--- src/rtl/alu_pkg.sv ---
// Shared RV32I ALU definitions: operation codes, opcode/funct constants and
// the issue/writeback payload structs used by the issue controller.
package alu_pkg;

   localparam int unsigned XLEN     = 32;
   localparam int unsigned ALU_OP_W = 4;
   localparam int unsigned REG_AW   = 5;
   localparam int unsigned IMM_W    = 12;

   typedef logic [ALU_OP_W-1:0] alu_op_t;

   localparam alu_op_t ALU_ADD  = 4'b0000;
   localparam alu_op_t ALU_SUB  = 4'b0001;
   localparam alu_op_t ALU_AND  = 4'b0010;
   localparam alu_op_t ALU_OR   = 4'b0011;
   localparam alu_op_t ALU_XOR  = 4'b0100;
   localparam alu_op_t ALU_SLL  = 4'b0101;
   localparam alu_op_t ALU_SRL  = 4'b0110;
   localparam alu_op_t ALU_SRA  = 4'b0111;
   localparam alu_op_t ALU_SLT  = 4'b1000;
   localparam alu_op_t ALU_SLTU = 4'b1001;

   localparam logic [6:0] OPC_OP      = 7'b0110011;
   localparam logic [6:0] OPC_OPIMM   = 7'b0010011;
   localparam logic [6:0] FUNCT7_BASE = 7'b0000000;
   localparam logic [6:0] FUNCT7_ALT  = 7'b0100000;

   localparam logic [2:0] F3_ADD  = 3'b000;
   localparam logic [2:0] F3_SLL  = 3'b001;
   localparam logic [2:0] F3_SLT  = 3'b010;
   localparam logic [2:0] F3_SLTU = 3'b011;
   localparam logic [2:0] F3_XOR  = 3'b100;
   localparam logic [2:0] F3_SR   = 3'b101;
   localparam logic [2:0] F3_OR   = 3'b110;
   localparam logic [2:0] F3_AND  = 3'b111;

   // Contents of the E stage: what the alu sees plus the tags carried along.
   typedef struct packed {
      alu_op_t           op;
      logic [XLEN-1:0]   op1;
      logic [XLEN-1:0]   op2;
      logic [REG_AW-1:0] rd;
      logic              illegal;
   } issue_t;

   // Contents of the W stage presented on the writeback port.
   typedef struct packed {
      logic [REG_AW-1:0] rd;
      logic [XLEN-1:0]   data;
      logic              illegal;
   } wb_t;

   function automatic logic [XLEN-1:0] sext_imm12(input logic [IMM_W-1:0] imm);
      return {{(XLEN-IMM_W){imm[IMM_W-1]}}, imm};
   endfunction

endpackage

--- src/rtl/alu_decode.sv ---
// Combinational RV32I OP/OP-IMM decoder: instruction + register values to
// alu operation, operands, destination register and an illegal flag.
module alu_decode
   import alu_pkg::*;
(
   input  logic [XLEN-1:0]   instr_i,
   input  logic [XLEN-1:0]   rs1_val_i,
   input  logic [XLEN-1:0]   rs2_val_i,
   output alu_op_t           alu_op_o,
   output logic [XLEN-1:0]   op1_o,
   output logic [XLEN-1:0]   op2_o,
   output logic [REG_AW-1:0] rd_o,
   output logic              illegal_o
);

   logic [6:0]      opcode;
   logic [2:0]      funct3;
   logic [6:0]      funct7;
   logic            is_op;
   logic            is_opimm;
   logic            f7_base;
   logic            f7_alt;
   logic            shamt_form;
   logic            legal;
   alu_op_t         op_sel;
   logic [XLEN-1:0] op2_raw;

   // Source register indices are resolved upstream; only the values arrive here.
   logic unused_rs1_field;
   assign unused_rs1_field = ^instr_i[19:15];

   assign opcode   = instr_i[6:0];
   assign funct3   = instr_i[14:12];
   assign funct7   = instr_i[31:25];
   assign is_op    = (opcode == OPC_OP);
   assign is_opimm = (opcode == OPC_OPIMM);
   assign f7_base  = (funct7 == FUNCT7_BASE);
   assign f7_alt   = (funct7 == FUNCT7_ALT);

   // Operation select and funct7 legality; OP-IMM only constrains funct7 on shifts.
   always_comb begin
      op_sel = ALU_ADD;
      legal  = 1'b0;
      case (funct3)
         F3_ADD: begin
            op_sel = (is_op && f7_alt) ? ALU_SUB : ALU_ADD;
            legal  = is_opimm || f7_base || f7_alt;
         end
         F3_SLL: begin
            op_sel = ALU_SLL;
            legal  = f7_base;
         end
         F3_SLT: begin
            op_sel = ALU_SLT;
            legal  = is_opimm || f7_base;
         end
         F3_SLTU: begin
            op_sel = ALU_SLTU;
            legal  = is_opimm || f7_base;
         end
         F3_XOR: begin
            op_sel = ALU_XOR;
            legal  = is_opimm || f7_base;
         end
         F3_SR: begin
            op_sel = f7_alt ? ALU_SRA : ALU_SRL;
            legal  = f7_base || f7_alt;
         end
         F3_OR: begin
            op_sel = ALU_OR;
            legal  = is_opimm || f7_base;
         end
         F3_AND: begin
            op_sel = ALU_AND;
            legal  = is_opimm || f7_base;
         end
         default: begin
            op_sel = ALU_ADD;
            legal  = 1'b0;
         end
      endcase
      legal = legal && (is_op || is_opimm);
   end

   assign shamt_form = is_opimm && ((funct3 == F3_SLL) || (funct3 == F3_SR));

   always_comb begin
      op2_raw = sext_imm12(instr_i[31:20]);
      if (is_op) begin
         op2_raw = rs2_val_i;
      end else if (shamt_form) begin
         op2_raw = {(XLEN-5)'(0), instr_i[24:20]};
      end
   end

   // Illegal instructions present a zero ADD so the alu output is benign.
   assign alu_op_o  = legal ? op_sel    : ALU_ADD;
   assign op1_o     = legal ? rs1_val_i : '0;
   assign op2_o     = legal ? op2_raw   : '0;
   assign rd_o      = instr_i[11:7];
   assign illegal_o = ~legal;

endmodule

--- src/rtl/alu_issue_ctrl.sv ---
// ALU issue controller: valid/ready operand intake, E stage driving the
// external alu, W stage holding the writeback result, and a retire counter.
module alu_issue_ctrl
   import alu_pkg::*;
#(
   parameter int unsigned CNT_W   = 16,
   parameter bit          ZERO_X0 = 1'b1
) (
   input  logic               clk,
   input  logic               rst,
   input  logic               in_valid,
   output logic               in_ready,
   input  logic [XLEN-1:0]    in_instr,
   input  logic [XLEN-1:0]    in_rs1_val,
   input  logic [XLEN-1:0]    in_rs2_val,
   output logic [ALU_OP_W-1:0] alu_op,
   output logic [XLEN-1:0]    alu_op1,
   output logic [XLEN-1:0]    alu_op2,
   input  logic [XLEN-1:0]    alu_result,
   output logic               out_valid,
   input  logic               out_ready,
   output logic [REG_AW-1:0]  out_rd,
   output logic [XLEN-1:0]    out_data,
   output logic               out_illegal,
   output logic [CNT_W-1:0]   retire_cnt
);

   issue_t dec;

   logic       e_valid_q, e_valid_d;
   issue_t     e_q, e_d;
   logic       w_valid_q, w_valid_d;
   wb_t        w_q, w_d;
   logic [CNT_W-1:0] cnt_q, cnt_d;

   logic            w_adv;
   logic            accept;
   logic            w_fire;
   logic [XLEN-1:0] wb_data;

   alu_decode u_decode (
      .instr_i   (in_instr),
      .rs1_val_i (in_rs1_val),
      .rs2_val_i (in_rs2_val),
      .alu_op_o  (dec.op),
      .op1_o     (dec.op1),
      .op2_o     (dec.op2),
      .rd_o      (dec.rd),
      .illegal_o (dec.illegal)
   );

   // W can take a new value when empty or when its current value leaves now.
   assign w_adv    = !w_valid_q || out_ready;
   assign in_ready = !e_valid_q || w_adv;
   assign accept   = in_valid && in_ready;
   assign w_fire   = w_valid_q && out_ready;

   always_comb begin
      wb_data = alu_result;
      if (e_q.illegal || (ZERO_X0 && (e_q.rd == '0))) begin
         wb_data = '0;
      end
   end

   // Next state for both stages and the counter.
   always_comb begin
      e_valid_d = e_valid_q;
      e_d       = e_q;
      w_valid_d = w_valid_q;
      w_d       = w_q;
      cnt_d     = cnt_q;

      if (in_ready) begin
         e_valid_d = in_valid;
      end
      // Without a new accept the alu inputs keep their last values.
      if (accept) begin
         e_d = dec;
      end

      if (w_adv) begin
         w_valid_d = e_valid_q;
         if (e_valid_q) begin
            w_d.rd      = e_q.rd;
            w_d.data    = wb_data;
            w_d.illegal = e_q.illegal;
         end
      end

      if (w_fire) begin
         cnt_d = cnt_q + CNT_W'(1);
      end
   end

   always_ff @(posedge clk or posedge rst) begin
      if (rst) begin
         e_valid_q <= 1'b0;
         e_q       <= '0;
         w_valid_q <= 1'b0;
         w_q       <= '0;
         cnt_q     <= '0;
      end else begin
         e_valid_q <= e_valid_d;
         e_q       <= e_d;
         w_valid_q <= w_valid_d;
         w_q       <= w_d;
         cnt_q     <= cnt_d;
      end
   end

   assign alu_op      = e_q.op;
   assign alu_op1     = e_q.op1;
   assign alu_op2     = e_q.op2;
   assign out_valid   = w_valid_q;
   assign out_rd      = w_q.rd;
   assign out_data    = w_q.data;
   assign out_illegal = w_q.illegal;
   assign retire_cnt  = cnt_q;

endmodule

--- config.mk ---
export PLATFORM = asap7
export DESIGN_NAME = alu_issue_ctrl
export DESIGN_NICKNAME = d
export VERILOG_FILES = /design/src/rtl/alu_pkg.sv /design/src/rtl/alu_decode.sv /design/src/rtl/alu_issue_ctrl.sv
export SDC_FILE = /design/constraint.sdc
export NUM_CORES = 1
export LEC_CHECK = 0
export ABC_AREA = 1
export BUFFER_PORTS_ARGS = -buffer_cell BUFx4_ASAP7_75t_R
export CORE_MARGIN = 1
export CORE_UTILIZATION = 50
export CORNER = TC
export DETAILED_ROUTE_END_ITERATION = 10
export GPL_TIMING_DRIVEN = 0
export PLACE_DENSITY = 0.79
export SETUP_SLACK_MARGIN = 10.0
export SYNTH_ARGS = -nofsm -noshare
export SYNTH_HDL_FRONTEND = slang
export SYNTH_SLANG_ARGS = --single-unit
--- constraint.sdc ---
# times in ps, capacitances in fF
create_clock -name clk -period 1000 [get_ports clk]
set_clock_uncertainty 15 [all_clocks]
set_input_delay 50 -clock clk [delete_from_list [all_inputs] [get_ports clk]]
set_output_delay 50 -clock clk [all_outputs]
set_load 5 [all_outputs]
==> results.sh, run 1 <==
export IMPL_min_period_ps=321.3
export IMPL_nNetsFinal=1530
export IMPL_pin_count=256
export IMPL_cts_root_buf="BUFx4"
export IMPL_rr_startpoint="out_valid"
export IMPL_core_area_um2=200.2
export IMPL_syn_avg_cell_area_um2=0.1331
export IMPL_avgRoutedWirePerCell_um=1.630
export IMPL_vias=8475
export IMPL_grt_usage_pct=11.76
export IMPL_r2r_end="alu_op2[6]"
export IMPL_multi_input_area_um2=35.50
export IMPL_grt_max_degree=50
export IMPL_ant_nets=0
export IMPL_synth_top_area_share_pct=48.16
export IMPL_clk_latency_ps=84
export IMPL_cellLeakagePower_nw=144.2
export IMPL_endpoint_kind="output pin"
export IMPL_synth_ff_latch_count=130
export IMPL_cts_made_buffers=17
export IMPL_synthTopCellsByArea="DFFASRHQNx1 (48%), INVx1 (9.2%), OAI21x1 (8.5%)"
export IMPL_maxSlewViolCount=0
export IMPL_hold_path_class="input pin to flip-flop"
export IMPL_layout_common_cells="BUFx2 (316), BUFx4 (250), INVx1 (214)"
export IMPL_initial_utilization_pct=51.12
export IMPL_max_vdd_ir_drop_uv=1470
export IMPL_worstRegToRegCells=7
export IMPL_portBuffers=249
export IMPL_clock_fmax_mhz=3112
export IMPL_setup_tns_ps=0
export IMPL_grt_pass1_wl_um=4068
export IMPL_synth_main_ff_cell="DFFASRHQNx1"
export IMPL_syn_to_final_growth_pct=55.84
export IMPL_rows=52
export IMPL_die_w_um=16.31
export IMPL_cts_hold_buf=230
export IMPL_setup_viol=0
export IMPL_remaining_drc_errors=0
export IMPL_outcome="finished clean"
export IMPL_wl_m4_um=353
export IMPL_holdWs_ps=6.416
export IMPL_syn_inst=769
export IMPL_dieArea_um2=265.9
export IMPL_worst_pin_slew_ps=107.3
export IMPL_slew_headroom_pct=66.46
export IMPL_first_global_vias=8532
export IMPL_maxCapViolCount=0
export IMPL_clkTransAtPathRegs_ps=15
export IMPL_n_fill_cell=858
export IMPL_critPathLaunchType="flip-flop"
export IMPL_syn_area_um2=102.3
export IMPL_fin_area_um2=159.5
export IMPL_clkSinkCount=130
export IMPL_vias_per_cell=5.598
export IMPL_cp_startpoint="out_valid"
export IMPL_gp_congestion=0.5533
export IMPL_setup_worst_path_end="in_ready"
export IMPL_wl_m3_um=1205
export IMPL_layout_commonest_cell="BUFx2"
export IMPL_cts_buffer_depth=2
export IMPL_tritoncts="done"
export IMPL_htree_levels=4
export IMPL_min_from="out_ready"
export IMPL_drive_above_1_share_pct=45.74
export IMPL_power_density_nw_per_um2=2321
export IMPL_place_area_um2=137.3
export IMPL_drt_iter0_drc=129
export IMPL_ys_seq_area_share_pct=48.16
export IMPL_rsz0062_at_grt="no"
export IMPL_synthArstFlopShare_pct=100.0
export IMPL_arrival_ps=256
export IMPL_critPathRequiredTime_ps=935
export IMPL_diodes=0
export IMPL_die_h_um=16.31
export IMPL_finalCritPeriodShare_pct=32.13
export IMPL_drt_total_wl_um=2468
export IMPL_dr_pass1_iters=4
export IMPL_cp_max_fo=4
export IMPL_seqCellArea_um2=49.28
export IMPL_regToRegSetupSlack_ps=683
export IMPL_cts_setup_buffers=0
export IMPL_grt_overflow_total=0
export IMPL_yosys_area_top_type="DFFASRHQNx1"
export IMPL_drt_m2_wl_um=800
export IMPL_yosysWarningCount=1
export IMPL_hold_violations=0
export IMPL_cts_repair_resized=0
export IMPL_dp_hpwl_um=1684
export IMPL_worstSetupPathType="flip-flop to output pin"
export IMPL_yosysUniqueCellTypes=27
## worst min path at each step
stage	to	slack [ps]	depth (start not counted)
floorplan	out_data[0]	38	2
global placement	out_data[17]	42	1
detailed placement	out_data[22]	42	1
CTS	alu_op[1]	4	4
global route	out_valid	2	4
finish	out_valid	6	4
## cell usage after synthesis (all sizes together), types with 5 or more instances
master     instances
BUF               99
AO21              24
INV              219
XOR2              10
NOR2              29
AOI22             27
OAI21             75
AND2              10
NAND2             85
AOI21              5
DFFASRHQN        130
AND3               6
NAND3              6
OAI22             32
OA21               5
## routing by layer
layer	part of all wire [%]	global-route usage [%]
M6	0	0
M4	14	5.514
M5	4.4	3.569
M7	0	0
M3	49	24.06
M2	32	24.62
## layout make-up
cell class / instances / area share [%]
buffer: 99 / 4.901
clock buffer: 22 / 2.716
clock inverter: 9 / 0.6492
inverter: 219 / 6.099
multi-input combinational: 320 / 22.26
sequential: 130 / 30.90
tap: 104 / 1.902
tie: 130 / 3.566
timing repair buffer: 481 / 27.00
## report_power, final
| group | switching, mW | internal, mW |
|---|---|---|
| Combinational | 0.0519 | 0.0491 |
| Clock | 0.0660 | 0.0935 |
| Sequential | 0.00650 | 0.103 |
| Total | 0.124 | 0.246 |
## flip-flops by register name (all words and copies together) (netlist names)
signal / flops
out_illegal: 1
e_valid_q: 1
out_data: 32
alu_op2: 32
out_valid: 1
e_q: 6
alu_op1: 32
retire_cnt: 16
out_rd: 5
alu_op: 4
## stage by stage
| stage | worst slack, ps | std cells | utilization (%) | total power, mW |
|---|---|---|---|---|
| finish | 678.7 | 1514 | 79.67 | 0.3701 |
| floorplan | 584.8 | 898 | - | 0.1660 |
| global route | 666.6 | 1514 | 79.67 | 0.3819 |
| CTS | 675.9 | 1514 | 79.67 | 0.3715 |
| detailed placement | 689.1 | 1253 | 68.61 | 0.1974 |
| global placement | 463.1 | 1251 | 68.15 | 0.1957 |
## logic make-up (layout without fill, tap and decap cells)
group,after synthesis,in the layout,synth area share (%)
flip-flops,130,130,48.16
buffers and inverters,318,830,17.10
AO/OA/AOI/OAI,168,168,20.08
XOR/XNOR,11,11,1.724
other,1,130,0.04275
AND/OR/NAND/NOR,141,141,12.90
## worst max-delay path, cell delays in order, from the launching register on
cell         delay [ps]
DFFASRHQNx1          81
NOR2x2               29
AND2x2               26
INVx1                 7
BUFx4                28
No activity file was read; power rests on OpenSTA's default activity.
==> inputs of run 2 (changes only) <==
Settings changed: ABC_AREA 1 to 0, PLACE_DENSITY 0.79 to 0.81.
Clock period 1000 ps to 300 ps, I/O delays scaled along.
==> results.sh, run 2 <==
export IMPL_cts_buffer_depth=2
export IMPL_ys_seq_area_share_pct=55.87
export IMPL_dr_pass1_iters=4
export IMPL_critPathRequiredTime_ps=346
export IMPL_ant_nets=0
export IMPL_fin_area_um2=159.8
export IMPL_crit_cells=6
export IMPL_power_mw=1.366
export IMPL_vias_per_cell=6.626
export IMPL_cts_made_buffers=17
export IMPL_outcome="finished with violations"
export IMPL_remaining_drc_errors=0
export IMPL_diodes=0
export IMPL_r2r_end="retire_cnt[15]"
export IMPL_layout_common_cells="BUFx2 (507), BUFx4 (250), INVx1 (132)"
export IMPL_die_h_um=15.28
export IMPL_drt_total_wl_um=3731
export IMPL_cpPeakStageDelay_ps=62
export IMPL_setup_viol=3
export IMPL_maxSlewViolCount=0
export IMPL_yosysWarningCount=1
export IMPL_clkSinkCount=130
export IMPL_first_global_vias=7951
export IMPL_vias=10070
export IMPL_arrival_ps=357
export IMPL_syn_area_um2=88.21
export IMPL_synth_ff_latch_count=130
export IMPL_syn_inst=590
export IMPL_crit_buf_inv=1
export IMPL_syn_to_final_growth_pct=81.11
export IMPL_regToRegSetupSlack_ps=-11
export IMPL_dp_cells=1067
export IMPL_yosys_area_top_type="DFFASRHQNx1"
export IMPL_worstSetupPathType="flip-flop to flip-flop"
export IMPL_slew_headroom_pct=61.54
export IMPL_yosysUniqueCellTypes=27
export IMPL_rsz0062_at_grt="yes"
export IMPL_die_w_um=15.28
export IMPL_place_area_um2=123.1
export IMPL_holdWs_ps=5.092
export IMPL_netlist_top_cells_count="INVx1 (133), DFFASRHQNx1 (130), BUFx2 (97)"
export IMPL_finalCritPeriodShare_pct=103.6
export IMPL_worst_slack_ps=-10.85
export IMPL_avgRoutedWirePerCell_um=2.455
export IMPL_drive_above_1_share_pct=59.97
export IMPL_hold_violations=0
export IMPL_setup_tns_ps=-20.64
export IMPL_violations="negative setup slack"
export IMPL_grt_overflow_total=0
export IMPL_maxCapViolCount=0
export IMPL_clock_fmax_mhz=3217
export IMPL_layout_commonest_cell="BUFx2"
export IMPL_path_cells="OR5x1 > OR5x1 > BUFx3 > OR5x1 > NOR2x1 > XNOR2x1"
export IMPL_synthTopCellsByArea="DFFASRHQNx1 (56%), AO22x1 (8.2%), BUFx2 (8.0%)"
export IMPL_nNetsFinal=1543
export IMPL_power_density_nw_per_um2=8553
export IMPL_hold_path_class="input pin to flip-flop"
export IMPL_core_area_um2=171.5
export IMPL_rows=48
export IMPL_worstRegToRegCells=6
export IMPL_grt_usage_pct=14.04
export IMPL_cp_max_fo=2
export IMPL_cts_root_buf="BUFx4"
export IMPL_syn_avg_cell_area_um2=0.1495
export IMPL_endpoint_kind="flip-flop"
export IMPL_worst_pin_slew_ps=123.1
export IMPL_min_period_ps=310.8
export IMPL_max_vdd_ir_drop_uv=4312
export IMPL_tritoncts="done"
export IMPL_critPathLaunchType="flip-flop"
export IMPL_synthArstFlopShare_pct=100.0
export IMPL_synth_top_area_share_pct=55.87
export IMPL_layout_cells_non_filler=1520
export IMPL_grt_pass1_wl_um=4088
export IMPL_slowest_stage="DFFASRHQNx1"
export IMPL_pin_count=256
export IMPL_setup_worst_path_end="retire_cnt[15]"
export IMPL_dp_hpwl_um=1662
export IMPL_crit_family="simple AND/OR/NAND/NOR gates"
export IMPL_cp_startpoint="retire_cnt[2]"
export IMPL_portBuffers=250
export IMPL_preCtsSetupSlack_ps=-35.99
export IMPL_clk_latency_ps=82
export IMPL_dieArea_um2=233.5
export IMPL_clkTransAtPathRegs_ps=16
export IMPL_cpMostUsedCell="OR5x1"
export IMPL_initial_utilization_pct=51.45
export IMPL_cellLeakagePower_nw=142.6
export IMPL_synth_main_ff_cell="DFFASRHQNx1"
export IMPL_drt_iter0_drc=241
export IMPL_grt_max_degree=61
export IMPL_htree_levels=4
export IMPL_synth_most_common_cell="INVx1"
export IMPL_utilization_pct=93.17
export IMPL_gp_congestion=0.5834
export IMPL_rr_startpoint="retire_cnt[2]"
run 2: worst min-delay path, delay by kind of cell:
family,cells,cell delay (ps)
compound gates,1,23
buf+inv,4,78
run 2: kinds of logic (layout without fill, tap and decap cells):
family	count (synthesis)	after routing	share of synthesized area, %
and+or+nand+nor	56	56	6.000
other	1	130	0.04959
xor gates and xnor gates	13	13	2.380
DFF	130	130	55.87
AOI/OAI and AO/OA	155	155	20.60
buffers and inverters	235	940	15.11
run 2: cell type report:
| cell class | count | area [µm²] |
|---|---|---|
| clock buffer | 27 | 4.986 |
| clock inverter | 5 | 0.4082 |
| fill | 422 | 11.71 |
| inverter | 133 | 5.861 |
| buffer | 102 | 7.655 |
| tie | 130 | 5.686 |
| sequential | 130 | 49.28 |
| timing repair buffer | 673 | 57.45 |
| multi-input combinational | 224 | 25.63 |
| tap | 96 | 2.799 |
run 2: worst min-delay path by stage:
stage / from / slack [ps] / depth (start not counted) / end
after floorplan: out_ready / -3 / 1 / out_valid
after global placement: out_ready / 24 / 2 / out_valid
after detailed placement: rst / 22 / 2 / out_data[12]
after CTS: in_rs2_val[18] / -38 / 3 / alu_op2[18]
after global routing: alu_result[8] / 1 / 5 / out_data[8]
final: alu_result[8] / 5 / 5 / out_data[8]
run 2: where the power goes:
| group | internal (mW) | total [mW] | leakage [nW] | switching [mW] |
|---|---|---|---|---|
| clock network | 0.344 | 0.560 | 7.78 | 0.217 |
| logic | 0.226 | 0.419 | 115 | 0.193 |
| registers | 0.362 | 0.387 | 19.6 | 0.0250 |
run 2: per-layer routing:
layer	up-vias	wire (µm)	global-route usage [%]
M1	3408	-	-
M2	5207	921	28.02
M3	1244	1988	29.69
M4	211	605	7.558
M5	2	215	3.521
M6	0	0	0
M7	-	0	0
run 2: what timing repair did:
item,4_1_cts,5_1_grt
hold buffers,223,186
resized for setup,5,6
endpoints found under the hold margin,179,99
endpoints found under the setup margin,21,19
setup buffers,6,6
pin swaps,4,8
==> inputs of run 3 (changes only) <==
Settings changed: REMOVE_ABC_BUFFERS set to 1.
==> results.sh, run 3 (same netlist as run 2, synthesis figures left out) <==
export IMPL_outcome="finished with violations"
export IMPL_violations="negative setup slack"
export IMPL_cts_root_buf="BUFx4"
export IMPL_initial_utilization_pct=51.45
export IMPL_vias_per_cell=6.658
export IMPL_grt_max_degree=48
export IMPL_p_sw_mw=0.4243
export IMPL_clock_fmax_mhz=3291
export IMPL_grt_pass1_wl_um=3792
export IMPL_worst_pin_slew_ps=177.4
export IMPL_power_density_nw_per_um2=8606
export IMPL_layout_common_cells="BUFx2 (418), BUFx4 (250), INVx1 (131)"
export IMPL_htree_levels=4
export IMPL_hold_path_class="input pin to flip-flop"
export IMPL_tritoncts="done"
export IMPL_cp_max_fo=3
export IMPL_rows=48
export IMPL_holdWs_ps=3.411
export IMPL_ant_nets=0
export IMPL_finalCritPeriodShare_pct=101.3
export IMPL_crit_buf_inv=0
export IMPL_worst_slack_ps=-3.826
export IMPL_rsz0062_at_grt="yes"
export IMPL_clkSinkCount=130
export IMPL_critPathLaunchType="flip-flop"
export IMPL_pwr_share_clk_pct=40.4
export IMPL_die_w_um=15.28
export IMPL_setup_tns_ps=-3.826
export IMPL_hold_violations=0
export IMPL_p_int_mw=0.9097
export IMPL_critPathRequiredTime_ps=346
export IMPL_avgRoutedWirePerCell_um=2.387
export IMPL_grt_usage_pct=13.00
export IMPL_max_vdd_ir_drop_uv=4631
export IMPL_endpoint_kind="flip-flop"
export IMPL_maxSlewViolCount=0
export IMPL_pin_count=256
export IMPL_diodes=0
export IMPL_slew_headroom_pct=44.57
export IMPL_dr_pass1_iters=4
export IMPL_portBuffers=250
export IMPL_dp_hpwl_um=1502
export IMPL_power_frac_comb_pct=30.7
export IMPL_layout_commonest_cell="BUFx2"
export IMPL_syn_to_final_growth_pct=75.74
export IMPL_die_h_um=15.28
export IMPL_switching_share_pct=31.80
export IMPL_drt_total_wl_um=3437
export IMPL_remaining_drc_errors=0
export IMPL_seq_power_share_pct=28.8
export IMPL_drt_iter0_drc=191
export IMPL_cpMostUsedCell="OR5x1"
export IMPL_vias=9587
export IMPL_clkTransAtPathRegs_ps=15
export IMPL_drive_above_1_share_pct=57.81
export IMPL_cts_made_buffers=17
export IMPL_nNetsFinal=1464
export IMPL_slowest_stage="DFFASRHQNx1"
export IMPL_core_area_um2=171.5
export IMPL_worstSetupPathType="flip-flop to flip-flop"
export IMPL_dieArea_um2=233.5
export IMPL_cellLeakagePower_nw=133.4
export IMPL_setup_viol=1
export IMPL_min_period_ps=303.8
export IMPL_gp_congestion=0.5774
export IMPL_utilization_pct=90.41
export IMPL_cpPeakStageDelay_ps=60
export IMPL_arrival_ps=350
export IMPL_first_global_vias=7481
export IMPL_path_cells="OR5x1 > OR5x2 > OR5x1 > NOR2x1 > XNOR2x1"
export IMPL_power_mw=1.334
export IMPL_clk_latency_ps=83
export IMPL_crit_family="simple AND/OR/NAND/NOR gates"
export IMPL_grt_overflow_total=0
export IMPL_cts_buffer_depth=2
export IMPL_maxCapViolCount=0
## run 3: worst min-delay path, cell delays in order
cell,delay (ps)
BUFx2,15
BUFx2,17
BUFx4,24
BUFx2,20
AO32x1,23
## run 3: area by class of cell
cell class | instances | area, µm²
clock buffer | 25 | 4.680
clock inverter | 6 | 0.4957
fill | 488 | 16.45
inverter | 133 | 5.876
multi-input combinational | 226 | 26.00
sequential | 130 | 49.28
tap | 96 | 2.799
tie | 130 | 5.686
timing repair buffer | 694 | 60.20
## run 3: repair_timing
action                                  CTS  global route
hold endpoints to repair                161            97
cloned                                    0             4
setup buffers                            11             7
gates resized for setup                   3            15
endpoints found under the setup margin   88            74
pin swaps                                 5             4
hold buffers                            204           212
## run 3: power groups by stage
stage	Clock, mW	Sequential, mW	Combinational (mW)
floorplan	0	0.396	0.155
global route	0.554	0.386	0.423
detailed placement	0	0.399	0.269
CTS	0.531	0.384	0.338
global placement	0	0.400	0.259
finish	0.539	0.384	0.410
## run 3: metal layers
| metal | global-route usage [%] | wire (µm) | up-vias |
|---|---|---|---|
| M7 | 0 | 2 | - |
| M1 | - | - | 3256 |
| M3 | 26.46 | 1806 | 1152 |
| M5 | 4.182 | 185 | 4 |
| M4 | 7.609 | 568 | 191 |
| M2 | 25.83 | 872 | 4982 |
| M6 | 0 | 0 | 2 |
## run 3: stage by stage
step / instances / setup WS, ps / area, µm²
after detailed placement: 971 / -65.86 / 116.7
final: 1440 / -3.826 / 155.0
after global placement: 963 / -196.3 / 114.7
after CTS: 1217 / -0.7562 / 137.8
after global routing: 1440 / -8.498 / 155.0
after floorplan: 617 / -121.1 / 86.34
## run 3: worst paths after layout
check	from	to	slack, ps	depth (start not counted)
setup reg to reg	retire_cnt[1]	retire_cnt[15]	-4	5
setup / recovery	retire_cnt[1]	retire_cnt[15]	-4	5
hold / removal	alu_result[11]	out_data[11]	3	5
max in group asynchronous	rst	retire_cnt[0]	181	6
min in group asynchronous	rst	out_data[30]	6	6
hold reg to reg	e_q[0]	e_q[0]	46	1
